Note: the PDK is modified. The flow below ran on IHP SG13G2 with a modified .lib file, in which the cells' delays, pin capacitances and power were randomly rescaled. The results are therefore not those of the original IHP SG13G2. The other PDK files (.lef, .gds, wire RC) are unchanged.

$ cat src/rtl/imem_arbiter.sv
// Instruction-memory arbiter: shares one single-port BRAM between the fetch
// stage (read-only) and the program loader (read/write).  A boot FSM keeps
// fetch off until the loader signals completion.  In RUN, fetch has priority,
// and a starvation counter forces the loader in after STARVE_MAX consecutive
// fetch wins.  Read responses are steered back by a tag pipeline whose depth
// matches the BRAM read latency.
//
// state  | meaning
// -------+-------------------------------------------------------------
// S_BOOT | image being loaded; only the loader may access the BRAM
// S_RUN  | fetch enabled, fetch-priority arbitration with starve guard
module imem_arbiter #(
    parameter int ADDR_W     = 5,
    parameter int DATA_W     = 32,
    parameter int RD_LAT     = 1,
    parameter int STARVE_MAX = 4
) (
    input  logic              clk,
    input  logic              rst,
    input  logic              boot_done,
    output logic              running,
    input  logic              f_req,
    input  logic [ADDR_W-1:0] f_addr,
    output logic              f_gnt,
    output logic              f_rvalid,
    output logic [DATA_W-1:0] f_rdata,
    input  logic              l_req,
    input  logic              l_we,
    input  logic [ADDR_W-1:0] l_addr,
    input  logic [DATA_W-1:0] l_wdata,
    output logic              l_gnt,
    output logic              l_rvalid,
    output logic [DATA_W-1:0] l_rdata,
    output logic              mem_en,
    output logic              mem_we,
    output logic [ADDR_W-1:0] mem_addr,
    output logic [DATA_W-1:0] mem_wdata,
    input  logic [DATA_W-1:0] mem_rdata
);

    localparam int CNT_W = $clog2(STARVE_MAX + 1);
    localparam logic [CNT_W-1:0] STARVE_TOP = CNT_W'(STARVE_MAX);

    typedef enum logic {
        S_BOOT = 1'b0,
        S_RUN  = 1'b1
    } state_t;

    state_t state_q, state_d;
    logic [CNT_W-1:0]  starve_q, starve_d;
    logic [RD_LAT-1:0] tag_v_q;
    logic [RD_LAT-1:0] tag_o_q;   // owner: 0 = fetch, 1 = loader
    logic              push_v;

    // State and starve-counter registers.
    always_ff @(posedge clk or negedge rst) begin
        if (!rst) begin
            state_q  <= S_BOOT;
            starve_q <= '0;
        end else begin
            state_q  <= state_d;
            starve_q <= starve_d;
        end
    end

    // Next state, grants and starve-counter update.
    // Grants are additionally gated by rst so nothing reaches the BRAM while
    // reset is held, even though the FSM is already in BOOT.
    always_comb begin
        state_d  = state_q;
        starve_d = '0;
        f_gnt    = 1'b0;
        l_gnt    = 1'b0;
        case (state_q)
            S_BOOT: begin
                l_gnt = l_req;
                if (boot_done) state_d = S_RUN;
            end
            S_RUN: begin
                if (f_req && l_req) begin
                    if (starve_q == STARVE_TOP) l_gnt = 1'b1;
                    else                        f_gnt = 1'b1;
                end else begin
                    f_gnt = f_req;
                    l_gnt = l_req;
                end
                if (f_gnt && l_req)
                    starve_d = (starve_q == STARVE_TOP) ? starve_q : starve_q + 1'b1;
            end
            default: state_d = S_BOOT;
        endcase
        if (!rst) begin
            f_gnt = 1'b0;
            l_gnt = 1'b0;
        end
    end

    // BRAM port mux: granted requester drives the memory, otherwise all zero.
    always_comb begin
        mem_en    = 1'b0;
        mem_we    = 1'b0;
        mem_addr  = '0;
        mem_wdata = '0;
        if (f_gnt) begin
            mem_en   = 1'b1;
            mem_addr = f_addr;
        end else if (l_gnt) begin
            mem_en    = 1'b1;
            mem_we    = l_we;
            mem_addr  = l_addr;
            mem_wdata = l_wdata;
        end
    end

    assign push_v = f_gnt | (l_gnt & ~l_we);

    // Tag pipeline: one entry per cycle, aligned with the BRAM read latency.
    always_ff @(posedge clk or negedge rst) begin
        if (!rst) begin
            tag_v_q <= '0;
            tag_o_q <= '0;
        end else begin
            tag_v_q[0] <= push_v;
            tag_o_q[0] <= l_gnt;
            for (int i = 1; i < RD_LAT; i++) begin
                tag_v_q[i] <= tag_v_q[i-1];
                tag_o_q[i] <= tag_o_q[i-1];
            end
        end
    end

    assign running  = (state_q == S_RUN);
    assign f_rvalid = tag_v_q[RD_LAT-1] & ~tag_o_q[RD_LAT-1];
    assign l_rvalid = tag_v_q[RD_LAT-1] &  tag_o_q[RD_LAT-1];
    assign f_rdata  = mem_rdata;
    assign l_rdata  = mem_rdata;

endmodule

$ cat config.mk
export PLATFORM = ihp-sg13g2
export DESIGN_NAME = imem_arbiter
export DESIGN_NICKNAME = d
export VERILOG_FILES = /design/src/rtl/imem_arbiter.sv
export SDC_FILE = /design/constraint.sdc
export NUM_CORES = 1
export LEC_CHECK = 0
export BUFFER_PORTS_ARGS = -buffer_cell sg13g2_buf_2
export CAP_MARGIN = 20
export CORE_MARGIN = 20
export CORE_UTILIZATION = 30
export CTS_CLUSTER_DIAMETER = 120
export DETAILED_ROUTE_END_ITERATION = 6
export LIB_FILES = /design/modified/sg13g2_stdcell_typ_1p20V_25C.lib
export PLACE_DENSITY = 0.9
export SLEW_MARGIN = 20
export SYNTH_ARGS = -nofsm -noshare
export SYNTH_HDL_FRONTEND = slang
export SYNTH_SLANG_ARGS = --single-unit
$ cat constraint.sdc
create_clock -name clk -period 2.3 [get_ports clk]
set_input_delay 0.115 -clock clk [delete_from_list [all_inputs] [get_ports clk]]
set_output_delay 0.115 -clock clk [all_outputs]
set_load 0.05 [all_outputs]
$ cat ihp-sg13g2_excerpts/config.mk
# Excerpt of ihp-sg13g2/config.mk
# The design's config.mk overrides what is set with ?=.
export DONT_USE_CELLS += \
sg13g2_lgcp_1 \
sg13g2_sighold \
sg13g2_slgcp_1 \
sg13g2_dfrbp_2
export CORE_MARGIN ?= 17.5
export PLACE_DENSITY ?= 0.65
export MIN_ROUTING_LAYER    ?= Metal2
export MAX_ROUTING_LAYER    ?= Metal5
$ cat ihp-sg13g2_excerpts/tech.lef
# Excerpt of ihp-sg13g2/lef/sg13g2_tech.lef
LAYER Metal2
  TYPE ROUTING ;
  DIRECTION VERTICAL ;
  PITCH 0.48 ;
  WIDTH 0.20 ;
END Metal2
LAYER Metal3
  TYPE ROUTING ;
  DIRECTION HORIZONTAL ;
  PITCH 0.42 ;
  WIDTH 0.20 ;
END Metal3
LAYER Metal4
  TYPE ROUTING ;
  DIRECTION VERTICAL ;
  PITCH 0.48 ;
  WIDTH 0.20 ;
END Metal4
LAYER Metal5
  TYPE ROUTING ;
  DIRECTION HORIZONTAL ;
  PITCH 0.42 ;
  WIDTH 0.20 ;
END Metal5
# Excerpt of ihp-sg13g2/lef/sg13g2_stdcell.lef
SITE CoreSite
  CLASS CORE ;
  SIZE 0.48 BY 3.78 ;
END CoreSite
$ cat ihp-sg13g2_excerpts/setRC.tcl
# Excerpt of ihp-sg13g2/setRC.tcl
# Resistance in kohm and capacitance in pF, per um of wire. Final timing uses extracted values instead.
set_layer_rc -layer Metal2 -resistance 2.53519E-03 -capacitance 1.69121E-04
set_layer_rc -layer Metal3 -resistance 1.54329E-03 -capacitance 1.82832E-04
set_layer_rc -layer Metal4 -resistance 6.31424E-04 -capacitance 1.66454E-04
set_layer_rc -layer Metal5 -resistance 6.84051E-04 -capacitance 8.57431E-05
set_wire_rc -signal -resistance 2.07259E-03 -capacitance 1.73072E-04
set_wire_rc -clock -resistance 2.48603E-03 -capacitance 1.44812E-04
$ cat ihp-sg13g2_excerpts/modified/cells.lib
/* Modified .lib (not the original IHP SG13G2 values) */
/* An excerpt, not the whole library; the values are the modified ones that the flow read. Cells:
   for some kinds of gate, the type with the most total area after synthesis of the first run. Some
   cells of the worst setup path after synthesis of the first run are included. Delay tables are
   given for some arcs of that path, cut to the rows and columns near its slews and loads. Where
   several tables fit an arc's edges, the slowest sets its delay; tables that set no delay on this
   path are left out. Further tables are examples, with their first few index points only. Other
   cells, attributes and tables are omitted. */
/* /design/modified/sg13g2_stdcell_typ_1p20V_25C.lib (modified) */
library (sg13g2_stdcell_typ_1p20V_25C) {
  delay_model : table_lookup;
  capacitive_load_unit (1,pf);
  leakage_power_unit : "1pW";
  time_unit : "1ns";
  voltage_unit : "1V";
  nom_voltage : 1.2;
  power_lut_template (POWER_7x7ds1) {
    variable_1 : input_transition_time;
    variable_2 : total_output_net_capacitance;
  }
  lu_table_template (TIMING_DELAY_7x7ds1) {
    variable_1 : input_net_transition;
    variable_2 : total_output_net_capacitance;
  }
  power_lut_template (passive_POWER_7x1ds1) {
    variable_1 : input_transition_time;
  }
  cell (sg13g2_a21oi_1) {
    area : 9.072;
    cell_leakage_power : 100.74;
    pin (Y) {
      direction : "output";
      function : "!((A1*A2)+B1)";
    }
    pin (A1) {
      direction : "input";
      capacitance : 0.00331531;
    }
    pin (A2) {
      direction : "input";
      capacitance : 0.00335444;
    }
    pin (B1) {
      direction : "input";
      capacitance : 0.00316612;
    }
  }
  cell (sg13g2_a22oi_1) {
    area : 10.8486;
    pin (Y) {
      direction : "output";
      function : "!((A1*A2)+(B1*B2))";
      timing () {
        related_pin : "A2";
        timing_sense : negative_unate;
        timing_type : combinational;
        when : "(A1 * B1)";
        cell_rise (TIMING_DELAY_7x7ds1) {
          index_1 ("0.0186, 0.0966");
          index_2 ("0.001, 0.0234, 0.039");
          values ( \
            "0.057094, 0.178718, 0.261927", \
            "0.0850366, 0.210134, 0.293858" \
          );
        }
      }
    }
    pin (A1) {
      direction : "input";
      capacitance : 0.00341397;
    }
    pin (A2) {
      direction : "input";
      capacitance : 0.00340526;
    }
    pin (B1) {
      direction : "input";
      capacitance : 0.00334166;
    }
    pin (B2) {
      direction : "input";
      capacitance : 0.00331693;
    }
  }
  cell (sg13g2_and2_1) {
    area : 9.072;
    cell_leakage_power : 123.849;
    pin (X) {
      direction : "output";
      function : "(A*B)";
      timing () {
        related_pin : "B";
        timing_sense : positive_unate;
        timing_type : combinational;
        cell_fall (TIMING_DELAY_7x7ds1) {
          index_1 ("0.0186, 0.0966");
          index_2 ("0.0234, 0.039, 0.0648, 0.108");
          values ( \
            "0.0990906, 0.128535, 0.176993, 0.257594", \
            "0.130214, 0.15978, 0.208192, 0.28896" \
          );
        }
      }
      internal_power () {
        related_pin : "B";
        rise_power (POWER_7x7ds1) {
          index_1 ("0.0186, 0.0966");
          index_2 ("0.001, 0.0234");
          values ( \
            "0.00651595, 0.00685155", \
            "0.00631038, 0.0066108" \
          );
        }
      }
    }
    pin (A) {
      direction : "input";
      capacitance : 0.00226288;
    }
    pin (B) {
      direction : "input";
      capacitance : 0.00225715;
    }
  }
  cell (sg13g2_buf_1) {
    area : 7.2576;
    cell_leakage_power : 61.7775;
    pin (X) {
      direction : "output";
      function : "A";
      internal_power () {
        related_pin : "A";
        rise_power (POWER_7x7ds1) {
          index_1 ("0.0186, 0.0966");
          index_2 ("0.001, 0.0234");
          values ( \
            "0.00742875, 0.00796175", \
            "0.00707597, 0.00751284" \
          );
        }
      }
    }
    pin (A) {
      direction : "input";
      capacitance : 0.00244446;
    }
  }
  cell (sg13g2_buf_8) {
    area : 23.5872;
    pin (X) {
      direction : "output";
      function : "A";
      timing () {
        related_pin : "A";
        timing_sense : positive_unate;
        timing_type : combinational;
        cell_fall (TIMING_DELAY_7x7ds1) {
          index_1 ("0.0186, 0.0966");
          index_2 ("0.001, 0.1872");
          values ( \
            "0.047911, 0.0977238", \
            "0.0761505, 0.126883" \
          );
        }
      }
    }
    pin (A) {
      direction : "input";
      capacitance : 0.00925104;
    }
  }
  cell (sg13g2_dfrbpq_1) {
    area : 48.9888;
    cell_leakage_power : 270.573;
    pin (Q) {
      direction : "output";
      function : "IQ";
      timing () {
        related_pin : "CLK";
        timing_sense : non_unate;
        timing_type : rising_edge;
        cell_rise (TIMING_DELAY_7x7ds1) {
          index_1 ("0.0186, 0.0966");
          index_2 ("0.039, 0.0648");
          values ( \
            "0.225141, 0.286231", \
            "0.257664, 0.318449" \
          );
        }
      }
    }
    pin (CLK) {
      direction : "input";
      capacitance : 0.00301895;
      internal_power () {
        rise_power (passive_POWER_7x1ds1) {
          index_1 ("0.0186, 0.0966");
          values ( \
            "0.0123724, 0.0119398" \
          );
        }
      }
    }
    pin (D) {
      direction : "input";
      capacitance : 0.00154739;
    }
    pin (RESET_B) {
      direction : "input";
      capacitance : 0.00554446;
    }
    ff (IQ,IQN) {
      clear : "RESET_B'";
      clocked_on : "CLK";
      next_state : "D";
    }
  }
  cell (sg13g2_inv_1) {
    area : 5.4432;
    cell_leakage_power : 30.2415;
    pin (Y) {
      direction : "output";
      function : "!(A)";
      timing () {
        related_pin : "A";
        timing_sense : negative_unate;
        timing_type : combinational;
        cell_rise (TIMING_DELAY_7x7ds1) {
          index_1 ("0.0186, 0.0966, 0.174");
          index_2 ("0.001, 0.0234");
          values ( \
            "0.0180969, 0.0747093", \
            "0.0350534, 0.112094", \
            "0.0435242, 0.141706" \
          );
        }
      }
    }
    pin (A) {
      direction : "input";
      capacitance : 0.00232263;
    }
  }
  cell (sg13g2_nand2_2) {
    area : 10.8864;
    pin (Y) {
      direction : "output";
      function : "!(A*B)";
      timing () {
        related_pin : "A";
        timing_sense : negative_unate;
        timing_type : combinational;
        cell_fall (TIMING_DELAY_7x7ds1) {
          index_1 ("0.174, 0.3294");
          index_2 ("0.001, 0.0468");
          values ( \
            "0.0489721, 0.166733", \
            "0.0618318, 0.212558" \
          );
        }
      }
    }
    pin (A) {
      direction : "input";
      capacitance : 0.0062067;
    }
    pin (B) {
      direction : "input";
      capacitance : 0.00634157;
    }
  }
  cell (sg13g2_nand3_1) {
    area : 9.072;
    cell_leakage_power : 48.8235;
    pin (Y) {
      direction : "output";
      function : "!(A*B*C)";
    }
    pin (A) {
      direction : "input";
      capacitance : 0.00319654;
    }
    pin (B) {
      direction : "input";
      capacitance : 0.00334053;
    }
    pin (C) {
      direction : "input";
      capacitance : 0.00330688;
    }
  }
  cell (sg13g2_nor2_2) {
    area : 10.8864;
    pin (Y) {
      direction : "output";
      function : "!(A+B)";
      timing () {
        related_pin : "B";
        timing_sense : negative_unate;
        timing_type : combinational;
        cell_fall (TIMING_DELAY_7x7ds1) {
          index_1 ("0.0966, 0.174, 0.3294, 0.6408");
          index_2 ("0.001, 0.0234, 0.039, 0.0648");
          values ( \
            "0.030134, 0.0678988, 0.0853632, 0.110716", \
            "0.0378938, 0.0880339, 0.110373, 0.140682", \
            "0.0472508, 0.117276, 0.147065, 0.187046", \
            "0.0591001, 0.157988, 0.2007, 0.255166" \
          );
        }
      }
    }
    pin (A) {
      direction : "input";
      capacitance : 0.00475872;
    }
    pin (B) {
      direction : "input";
      capacitance : 0.00459554;
    }
  }
  cell (sg13g2_nor2b_2) {
    area : 12.7008;
    cell_leakage_power : 102.945;
    pin (Y) {
      direction : "output";
      function : "!(A+!B_N)";
    }
    pin (A) {
      direction : "input";
      capacitance : 0.00465075;
    }
    pin (B_N) {
      direction : "input";
      capacitance : 0.00219799;
    }
  }
  cell (sg13g2_o21ai_1) {
    area : 9.072;
    cell_leakage_power : 70.9184;
    pin (Y) {
      direction : "output";
      function : "!((A1+A2)*B1)";
      timing () {
        related_pin : "A1";
        timing_sense : negative_unate;
        timing_type : combinational;
        cell_rise (TIMING_DELAY_7x7ds1) {
          index_1 ("0.0186, 0.0966, 0.174");
          index_2 ("0.001, 0.0234, 0.039");
          values ( \
            "0.0608258, 0.203501, 0.301195", \
            "0.086767, 0.232989, 0.330942", \
            "0.103634, 0.258226, 0.356537" \
          );
        }
      }
    }
    pin (A1) {
      direction : "input";
      capacitance : 0.00333783;
    }
    pin (A2) {
      direction : "input";
      capacitance : 0.00330719;
    }
    pin (B1) {
      direction : "input";
      capacitance : 0.00317753;
    }
  }
  cell (sg13g2_or2_1) {
    area : 9.072;
    cell_leakage_power : 68.937;
    pin (X) {
      direction : "output";
      function : "(A+B)";
      timing () {
        related_pin : "A";
        timing_sense : positive_unate;
        timing_type : combinational;
        cell_rise (TIMING_DELAY_7x7ds1) {
          index_1 ("0.0186, 0.0966");
          index_2 ("0.001, 0.0234");
          values ( \
            "0.0552394, 0.119894", \
            "0.0916598, 0.156827" \
          );
        }
      }
    }
    pin (A) {
      direction : "input";
      capacitance : 0.00214781;
    }
    pin (B) {
      direction : "input";
      capacitance : 0.00199849;
    }
  }
  cell (sg13g2_xnor2_1) {
    area : 14.5152;
    cell_leakage_power : 149.971;
    pin (Y) {
      direction : "output";
      function : "!(A^B)";
      timing () {
        related_pin : "A";
        timing_sense : non_unate;
        timing_type : combinational;
        cell_rise (TIMING_DELAY_7x7ds1) {
          index_1 ("0.0186, 0.0966");
          index_2 ("0.001, 0.0234");
          values ( \
            "0.0369893, 0.126762", \
            "0.0557177, 0.148636" \
          );
        }
      }
    }
    pin (A) {
      direction : "input";
      capacitance : 0.004385;
    }
    pin (B) {
      direction : "input";
      capacitance : 0.00396888;
    }
  }
}
Results with the modified .lib:
# Yosys cells after proc, flatten, opt, wreduce, memory -nomap -nowiden
# Cells that the tools add are included.
word_totals:
  regBits: 6
  inputBits: 80
  elab_cells: 38
op_classes:
  addsub: 1
  n_eq_ne: 2
  muxes: 22
  bitwise_logic: 7
  reduce_logical: 2
ops:
  columns: ["op", "count"]
  rows:
  - ["32-bit two-way mux", 2]
  - ["1-bit two-way mux", 14]
  - ["5-bit two-way mux", 2]
  - ["3-bit two-way mux", 3]
  - ["3-bit by 1-bit adder with 3-bit output, second input constant", 1]
  - ["1-bit AND", 3]
  - ["3-bit == test, second input constant", 1]
  - ["3-bit inequality test, second input constant", 1]
  - ["1-bit NOT", 3]
  - ["1-bit logical AND", 2]
  - ["1-bit one-hot mux with 2 select lines", 1]
  - ["1-bit OR", 1]

# Longest topological paths before layout
# Gate-level depths: netlist of the first run.
depth:
  ltp_word: 7
  depth_mapped: 5

# Worst setup path before layout of the first run
# No wires, ideal clock.
synth_timing:
  path_type: "register to output"
  start: "register state_q, in the netlist running"
  end: "output port mem_wdata[22]"
  arrival_time_ns: 0.906
  t_required_ns: 2.185
  path_slack_ns: 1.279
  stages_incl_launch_ff: 6
  n_path_buf: 1
  path_cell_list: "dfrbpq_1 nand2_2 a22oi_1 nor2_2 buf_8 and2_1"
synth_via:
  elab_chain_len: 5
  elab_cells_between_ends: 7
synth_lines:
  columns: ["item", "line", "source"]
  rows:
  - ["from (decl)", "49", "state_t state_q, state_d;"]
  - ["from (signal assigned)", "61", "state_q <= state_d;"]
  - ["1-bit NOT", null, null]
  - ["1-bit one-hot mux with 2 select lines (*)", "74", "case (state_q)"]
  - ["1-bit two-way mux (*)", "92", "if (!rst) begin"]
  - ["via l_gnt", "31", "output logic l_gnt,"]
  - ["32-bit two-way mux (*)", "107", "end else if (l_gnt) begin"]
  - ["32-bit two-way mux (*)", "104", "if (f_gnt) begin"]
  - ["to (decl)", "37", "output logic [DATA_W-1:0] mem_wdata,"]
# The timed path passes the listed nets; every way through them passes the cells marked *.

# Worst setup path after layout of the first run
layout_timing:
  start: "register starve_q[2]"
  end: "output port mem_wdata[12]"
layout_via:
  elab_chain_len: 7
  elab_cells_between_ends: 12
layout_lines:
  columns: ["item", "line", "source"]
  rows:
  - ["from (decl)", "50", "logic [CNT_W-1:0] starve_q, starve_d;"]
  - ["from (signal assigned)", "62", "starve_q <= starve_d;"]
  - ["3-bit == test (*)", "81", "if (starve_q == STARVE_TOP) l_gnt = 1'b1;"]
  - ["1-bit two-way mux", "81", null]
  - ["1-bit two-way mux", "80", "if (f_req && l_req) begin"]
  - ["1-bit one-hot mux with 2 select lines / 1-bit two-way mux (equally long branches)", "74", null]
  - ["1-bit two-way mux (on tied branches)", "92, 74", null]
  - ["32-bit two-way mux / 1-bit two-way mux (equally long branches)", "107, 92", null]
  - ["32-bit two-way mux (*)", "104", null]
# Mark *: on every way between the ends. The rest lies on a longest branch, timed or not. The select of a mux whose other input is x is not followed.

# Use of the excerpt's cells after synthesis of the first run
synth_cells_by_type:
  columns: ["cell", "count", "area_um2"]
  rows:
  - ["buf_1", 65, 471.7]
  - ["and2_1", 34, 308.4]
  - ["dfrbpq_1", 6, 293.9]
  - ["buf_8", 3, 70.8]
  - ["nand3_1", 6, 54.4]
  - ["o21ai_1", 6, 54.4]
  - ["a21oi_1", 4, 36.3]
  - ["nor2b_2", 2, 25.4]
  - ["inv_1", 3, 16.3]
  - ["xnor2_1", 1, 14.5]
  - ["nand2_2", 1, 10.9]
  - ["nor2_2", 1, 10.9]
  - ["a22oi_1", 1, 10.8]
  - ["or2_1", 1, 9.1]
  - ["other types (5)", 12, 99.8]
  - ["all cells", 146, 1487.8]

# Cell delays on the worst setup path before layout of the first run
# No wires, ideal clock.
synth_path_start:
  path_type: "register to output"
  launch_clock_arrival_ns: 0.0000
synth_arcs:
  columns: ["cell", "arc", "edge_in_out", "input_slew_ns", "fanout", "load_pF", "cell_delay_ns", "t_out_ns"]
  rows:
  - ["dfrbpq_1", "CLK -> Q", "rise -> rise", 0.0000, 4, 0.0619, 0.2717, 0.2717]
  - ["nand2_2", "A -> Y", "rise -> fall", 0.2188, 3, 0.0097, 0.0770, 0.3487]
  - ["a22oi_1", "A2 -> Y", "fall -> rise", 0.0588, 7, 0.0243, 0.1997, 0.5484]
  - ["nor2_2", "B -> Y", "rise -> fall", 0.2222, 6, 0.0339, 0.1137, 0.6621]
  - ["buf_8", "A -> X", "fall -> fall", 0.0797, 11, 0.0714, 0.0892, 0.7513]
  - ["and2_1", "B -> X", "fall -> fall", 0.0331, 1, 0.0500, 0.1550, 0.9063]
synth_path_end:
  arrival_time_ns: 0.9063
  t_required_ns: 2.1850
  path_slack_ns: 1.2787

Results with the modified .lib:
==> results.yml, run 1 <==
detailed_routing:
  wl_per_cell_um: 26.7
  wl_um: 4780
  postRouteAntennaNets: 0
  route.vias.total: 871
  drc: 0
  wl_metal3_um: 2130
  metal2_length_um: 2620
  drt-vias-per-instance: 4.87
  metal4_length_um: 25
  drtIter0Drc: 39
  dr.pass1.iters: 4
worst_setup_path:
  cp_cell_sequence: "nor2b_2 -> a22oi_1 -> nor2_2 -> buf_1 -> buf_1 -> buf_1 -> and2_1 -> buf_2"
  cp_slowest_cell: "a22oi_1"
  critPathKind: "reg2out"
  arrival_ps: 1150
  endpoint_kind: "output pin"
  path_max_fanout: 7
  startpoint_type: "register"
  rrSetupSlack_ps: 1590
  cp_slowest_stage_delay_ps: 180
  crit_top_cell: "buf_1"
  crit_required_ps: 2180
layout:
  antenna_cells: 0
  syn_to_final_growth_pct: 25.4
  layout_commonest_cell: "buf_2"
  final_cells: 179
  multi_input_area_um2: 635
  final_nets: 261
  drive_gt1_frac: 0.547
  fillers: 314
  final_cell_mix: "buf_2, and2_1, buf_1"
  design_area_um2: 1870
  fin_util: 0.414
  ff_latch_area_um2: 294
synthesis:
  yosysUniqueCellTypes: 19
  synth_comb_area_leader: "buffers and inverters"
  ys_warn_count: 1
  synth_top_cell_by_area: "buf_1"
  synthTopCellsByArea: "buf_1, and2_1, dfrbpq_1"
  yosys.area_share.simple: 0.349
  avgSynthCellArea_um2: 10.2
  postSynthCellCount: 146
  muxShareOfSynthArea: 0
  ys_seq_elements: 6
  syn-num-nets: 226
  synth-seq-area-share: 0.198
  yosysTopAreaCellShare: 0.317
  synth_xor_area_frac: 0.00976
  syn_area_um2: 1490
  synth-compound-area-share: 0.0683
status:
  status: "finished, final reports clean"
sta:
  drv_fanout: 0
  finalCriticalPeriod_ps: 1270
  fin_crit_sh: 0.551
  hold_violations: 0
  tightestPinTransition_ps: 280
  final.setup.tns_ps: 0
  rsz0062_at_grt: "false"
  setup_violations: 0
  relSlewSlack: 0.888
  slew_violations: 0
  fmax_ghz: 0.790
  timing.hold.ws_ps: 136
  fin_skew_ps: 1.22
  fin_ws_ps: 1030
place:
  port_buffers: 91
  dp_hpwl_um: 4310
  place_inst: 176
  gp_congestion: 0.586
  pre_cts_slack_ps: 1140
  dpl_cell_area_um2: 1820
pwr:
  p_leak_nw: 113
  vdd_drop_max_mv: 0.380
  powerDensity_nw_per_um2: 199
  power_mw: 0.372
grt:
  grt_use_total: 0.0524
  grt_max_degree: 9
  grt_pass1_vias: 924
  grt.overflow.total: 0
  antenna_found_initial: 0
  grt_pass1_wl_um: 6740
clocking:
  cts-resized-gates: 0
  cts_buffer_depth: 2
  clk_pin_slew_ps: 20
  cts-root-buf: "buf_4"
  cts.hold.buffers_added: 0
  postCtsSetupBuffers: 0
  cts_tree: "done"
  clk_latency_ps: 120
  cts_inserted_buffers: 3
  cts_max_level: 1
  cts_sinks: 6
flow_run:
  drv_cap: 0
floorplan:
  rows: 17
  taps: 0
  die_w_um: 110
  coreArea_um2: 4500
  io_pins: 188
  dieHeight_um: 110
  die_area_um2: 12200
  start_util: 0.330
min_path:
  hold_class: "in2reg"
-- registers in the layout (all words and copies together), names as in the netlist --
signal    cells
running       1
starve_q      3
tag_v_q       1
tag_o_q       1
-- logic make-up after synthesis --
kind of cell,after synthesis
buffers and inverters,71
xor gates and xnor gates,1
AOI/OAI and AO/OA,11
DFF,6
and+or+nand+nor,57
-- layer usage --
metal | global-route usage | up-vias | part of all wire
Metal5 | 0 | - | 0
Metal3 | 0.0812 | 11 | 0.45
Metal1 | - | 461 | -
Metal2 | 0.134 | 399 | 0.55
Metal4 | 0.00157 | 0 | 0.0052
-- synthesized netlist by cell type --
library cell and number:
dfrbpq_1 6, nand3b_1 1, a22oi_1 1, inv_1 3, nor3_1 2, buf_1 65
nor2b_2 2, a21oi_1 4, and2_1 34, nand2_1 5, buf_8 3, xnor2_1 1
nor2_2 1, nor2_1 2, nand3_1 6, nand2_2 1, nor2b_1 2, or2_1 1
o21ai_1 6
-- power by group --
part	total, mW	internal, mW	switching (mW)
clock	0.0871	0.0618	0.0252
combinational	0.123	0.0542	0.0689
sequential	0.161	0.160	0.00160
-- path summary, 6_finish.rpt --
check | start | endpoint | cells past startpoint
setup / recovery | starve_q[2] | mem_wdata[12] | 8
hold / removal | boot_done | running | 2
setup reg to reg | running | tag_v_q | 4
hold reg to reg | starve_q[0] | starve_q[0] | 1
max in group asynchronous | rst | tag_v_q | 2
min in group asynchronous | rst | running | 2
-- critical path, delay by kind of cell, from the launching register on --
family | cells | cell delay (ps)
AOI/OAI and AO/OA | 1 | 180
buffers and inverters | 4 | 410
DFF | 1 | 160
and+or+nand+nor | 3 | 290
-- layout make-up --
type	count	area share
sequential	6	0.158
multi-input combinational	69	0.340
timing repair buffer	98	0.470
clock buffer	3	0.0233
inverter	3	0.00875
(Power assumes the default switching activity.)
==> inputs of run 2 (changes only) <==
--- a/config.mk
+++ b/config.mk
@@ -8,11 +8,11 @@
 export BUFFER_PORTS_ARGS = -buffer_cell sg13g2_buf_2
 export CAP_MARGIN = 20
 export CORE_MARGIN = 20
-export CORE_UTILIZATION = 30
+export CORE_UTILIZATION = 28
 export CTS_CLUSTER_DIAMETER = 120
 export DETAILED_ROUTE_END_ITERATION = 6
 export LIB_FILES = /design/modified/sg13g2_stdcell_typ_1p20V_25C.lib
-export PLACE_DENSITY = 0.9
+export PLACE_DENSITY = 0.84
 export SLEW_MARGIN = 20
 export SYNTH_ARGS = -nofsm -noshare
 export SYNTH_HDL_FRONTEND = slang
==> constraint.sdc (replaced) <==
create_clock -name clk -period 1.2 [get_ports clk]
set_input_delay 0.06 -clock clk [delete_from_list [all_inputs] [get_ports clk]]
set_output_delay 0.06 -clock clk [all_outputs]
set_load 0.05 [all_outputs]
Results with the modified .lib:
==> run 2 against run 1 <==
- clock power grew 95%
- global-route usage shrank 0.50 points
- setup slack lost 860 ps
- clock skew grew 1.7 ps
- power grew 93%
- clock-buffer cell count is the same
- routed wire length shrank 2.1%
- sequential share of layout area shrank 0.061 points
- worst hold slack lost 54 ps
- sequential cell count is the same
- register-to-register slack lost 1100 ps
- cell area grew 0.39%
- largest cell class unchanged
- largest power group unchanged
- highest routed layer is now Metal5
==> results.yml, run 2 (synthesis results as in run 1) <==
worst_setup_path:
  path_max_fanout: 8
  startpoint_type: "register"
  endpoint_kind: "output pin"
  critPathKind: "reg2out"
  cp_slowest_cell: "dfrbpq_1"
  cp_slowest_stage_delay_ps: 160
  arrival_ps: 970
  cp_cell_sequence: "nor2b_2 -> a22oi_1 -> nor2_2 -> buf_1 -> buf_1 -> and2_1 -> buf_2"
  crit_required_ps: 1140
  crit_top_cell: "buf_1"
  reg2reg_depth: 4
clocking:
  clk_latency_ps: 120
  cts_sinks: 6
  cts.hold.buffers_added: 0
  cts_tree: "done"
  cts_buffer_depth: 2
  cts_inserted_buffers: 3
  postCtsSetupBuffers: 0
  clk_pin_slew_ps: 30
  cts-resized-gates: 0
  cts_max_level: 1
  cts-root-buf: "buf_4"
pwr:
  powerDensity_nw_per_um2: 383
  power_mw: 0.717
  p_leak_nw: 133
  vdd_drop_max_mv: 1.93
sta:
  rsz0062_at_grt: "false"
  tightestPinTransition_ps: 277
  slew_violations: 0
  fin_skew_ps: 2.92
  hold_violations: 0
  fmax_ghz: 0.975
  setup_violations: 0
  final.setup.tns_ps: 0
  drv_fanout: 0
  relSlewSlack: 0.890
  finalCriticalPeriod_ps: 1030
  fin_crit_sh: 0.855
detailed_routing:
  drc: 0
  drt-vias-per-instance: 4.84
  drtIter0Drc: 37
  route.vias.total: 871
  postRouteAntennaNets: 0
  wl_um: 4680
  wl_per_cell_um: 26.0
  dr.pass1.iters: 4
layout:
  syn_to_final_growth_pct: 25.9
  final_nets: 262
  largest_reg_flops: 3
  final_cells: 180
  drive_gt1_frac: 0.544
  layout_commonest_cell: "buf_2"
  top_register: "starve_q"
  final_cell_mix: "buf_2, and2_1, buf_1"
  design_area_um2: 1870
  fin_util: 0.380
  antenna_cells: 0
floorplan:
  coreArea_um2: 4930
  taps: 0
  die_w_um: 113
  io_pins: 188
  dieHeight_um: 113
  start_util: 0.302
  rows: 18
  die_area_um2: 12700
place:
  port_buffers: 91
  dpl_cell_area_um2: 1830
  place_inst: 177
  dp_hpwl_um: 4170
  gp_congestion: 0.613
grt:
  grt_pass1_vias: 869
  grt.overflow.total: 0
  grt_pass1_wl_um: 6390
  antenna_found_initial: 0
  grt_use_total: 0.0474
  grt_max_degree: 9
min_path:
  hold_class: "in2reg"
  hold_depth: 2
status:
  status: "finished, final reports clean"
flow_run:
  drv_cap: 0
==> run 2: cell types whose count changed in the layout (fill, tap and decap cells not counted) <==
cell | before | now
buf_1 | 7 | 8
==> run 2: worst paths after layout <==
path / from / endpoint / slack, ps
max: starve_q[2] / mem_wdata[7] / 170
min: boot_done / running / 80
max reg2reg: running / tag_v_q / 490
min reg2reg: starve_q[0] / starve_q[0] / 260
max in group asynchronous: rst / starve_q[2] / 810
min in group asynchronous: rst / tag_v_q / 110
==> run 2: report_power, final <==
group | switching, mW | internal [mW]
clock | 0.0514 | 0.119
combinational | 0.133 | 0.105
sequential | 0.00300 | 0.306
==> run 2: routing by layer <==
metal | vias up | GRT usage | wire [um]
Metal5 | - | 0 | 6
Metal4 | 2 | 0.00193 | 45
Metal3 | 23 | 0.0865 | 2430
Metal2 | 383 | 0.103 | 2190
Metal1 | 463 | - | -
==> run 2: area by class of cell <==
cell class	instances	area [um2]
Clock buffer	3	43.5
Inverter	3	16.3
Multi-Input combinational cell	69	635
Sequential cell	6	294
Timing Repair Buffer	99	884
Fill cell	328	3060
==> run 2: critical path: cells and delay by family, from the launching register on <==
| family | cells | cell delay, ps |
|---|---|---|
| flip-flops | 1 | 160 |
| buffers and inverters | 3 | 320 |
| AND/OR/NAND/NOR | 3 | 290 |
| AO/OA/AOI/OAI | 1 | 80 |
==> run 2: metrics by stage <==
stage / setup slack, ps / hold slack [ps]
floorplan: 234 / 142
global placement: 341 / 120
detailed placement: 295 / 120
CTS: 163 / 81.6
global route: 62.7 / 86.7
finish: 174 / 81.7
==> inputs of run 3 (changes only) <==
--- a/config.mk
+++ b/config.mk
@@ -13,6 +13,7 @@
 export DETAILED_ROUTE_END_ITERATION = 6
 export LIB_FILES = /design/modified/sg13g2_stdcell_typ_1p20V_25C.lib
 export PLACE_DENSITY = 0.84
+export REMOVE_ABC_BUFFERS = 1
 export SLEW_MARGIN = 20
 export SYNTH_ARGS = -nofsm -noshare
 export SYNTH_HDL_FRONTEND = slang
Results with the modified .lib:
==> run 3 against run 2 <==
- critical path depth unchanged
- non-clock buffer count is 1 higher
- global-route usage up 3.0 points
- largest power group unchanged
- highest routed layer unchanged
==> results.yml, run 3 (synthesis results as in run 1) <==
layout:
  largest_reg_flops: 3
  top_register: "starve_q"
  drive_gt1_frac: 0.541
  antenna_cells: 0
  syn_to_final_growth_pct: 26.3
  final_cell_mix: "buf_2, and2_1, buf_1"
  fillers: 334
  final_nets: 263
  layout_commonest_cell: "buf_2"
  fin_util: 0.381
pwr:
  p_leak_nw: 131
  powerDensity_nw_per_um2: 382
  vdd_drop_max_mv: 2.37
clocking:
  postCtsSetupBuffers: 0
  clk_latency_ps: 120
  cts_buffer_depth: 2
  cts_inserted_buffers: 3
  cts-resized-gates: 0
  cts_sinks: 6
  cts_tree: "done"
  cts_max_level: 1
  cts.hold.buffers_added: 0
  cts-root-buf: "buf_4"
  clk_pin_slew_ps: 20
floorplan:
  coreArea_um2: 4930
  io_pins: 188
  rows: 18
  die_area_um2: 12700
  taps: 0
  die_w_um: 113
  start_util: 0.302
  dieHeight_um: 113
worst_setup_path:
  reg2reg_depth: 4
  crit_required_ps: 1140
  path_max_fanout: 8
  critPathKind: "reg2out"
  startpoint_type: "register"
  arrival_ps: 980
  endpoint_kind: "output pin"
grt:
  grt.overflow.total: 0
  grt_use_total: 0.0778
  grt_pass1_vias: 1184
  grt_max_degree: 9
  grt_pass1_wl_um: 9560
  antenna_found_initial: 0
sta:
  finalCriticalPeriod_ps: 1040
  setup_violations: 0
  drv_fanout: 0
  slew_violations: 0
  fin_skew_ps: 1.43
  fin_crit_sh: 0.868
  fin_ws_ps: 159
  rsz0062_at_grt: "false"
  fmax_ghz: 0.961
  final.setup.tns_ps: 0
  hold_violations: 0
  relSlewSlack: 0.889
  tightestPinTransition_ps: 278
place:
  gp_congestion: 0.621
  pre_cts_slack_ps: 278
  dp_hpwl_um: 6660
  port_buffers: 91
status:
  status: "finished, final reports clean"
detailed_routing:
  drc: 0
  drt-vias-per-instance: 5.74
  wl_per_cell_um: 41.0
  postRouteAntennaNets: 0
  metal4_length_um: 64
  metal2_length_um: 2610
  route.vias.total: 1039
  drtIter0Drc: 24
  wl_metal3_um: 3680
  dr.pass1.iters: 4
  wl_um: 7420
flow_run:
  drv_cap: 0
min_path:
  hold_depth: 2
  hold_class: "in2reg"
-- run 3: changes by cell type in the layout (fill, tap and decap cells not counted) --
| cell | previous run | this run |
|---|---|---|
| buf_1 | 8 | 9 |
-- run 3: final timing paths --
check,from,to,slack [ps]
hold / removal,boot_done,running,80
setup reg to reg,running,tag_v_q,500
min in group asynchronous,rst,tag_v_q,370
hold reg to reg,starve_q[1],starve_q[1],270
max in group asynchronous,rst,running,810
setup / recovery,starve_q[2],mem_wdata[12],160
-- run 3: through the flow --
stage / hold WS (ps) / area [um2] / total power [mW] / instances
global placement: 121 / 1840 / 0.549 / 178
floorplan: 120 / 945 / 0.425 / 78
detailed placement: 121 / 1840 / 0.552 / 178
global route: 87.1 / 1880 / 0.745 / 181
CTS: 81.8 / 1880 / 0.720 / 181
finish: 82.0 / 1880 / 0.718 / 181
-- run 3: layout make-up --
type                            count  area (um2)  share of cell area
Clock buffer                        3        43.5              0.0232
Inverter                            3        16.3             0.00869
Sequential cell                     6         294               0.156
Timing Repair Buffer              100         891               0.474
Multi-Input combinational cell     69         635               0.338
-- run 3: critical path, cell delays in order (launching register included) --
cell and delay [ps]:
dfrbpq_1 170, nor2b_2 110, a22oi_1 80, nor2_2 70, buf_1 110, buf_1 110
and2_1 100, buf_2 110
-- run 3: power by group --
part / total [mW] / switching [mW] / internal (mW)
sequential: 0.310 / 0.00336 / 0.306
clock: 0.169 / 0.0509 / 0.118
combinational: 0.239 / 0.134 / 0.105
-- run 3: metal layers --
metal / share of wire / up-vias / global-route usage
Metal4: 0.0086 / 37 / 0
Metal2: 0.35 / 479 / 0.115
Metal3: 0.50 / 56 / 0.142
Metal5: 0.14 / - / 0.0429
Metal1: - / 467 / -
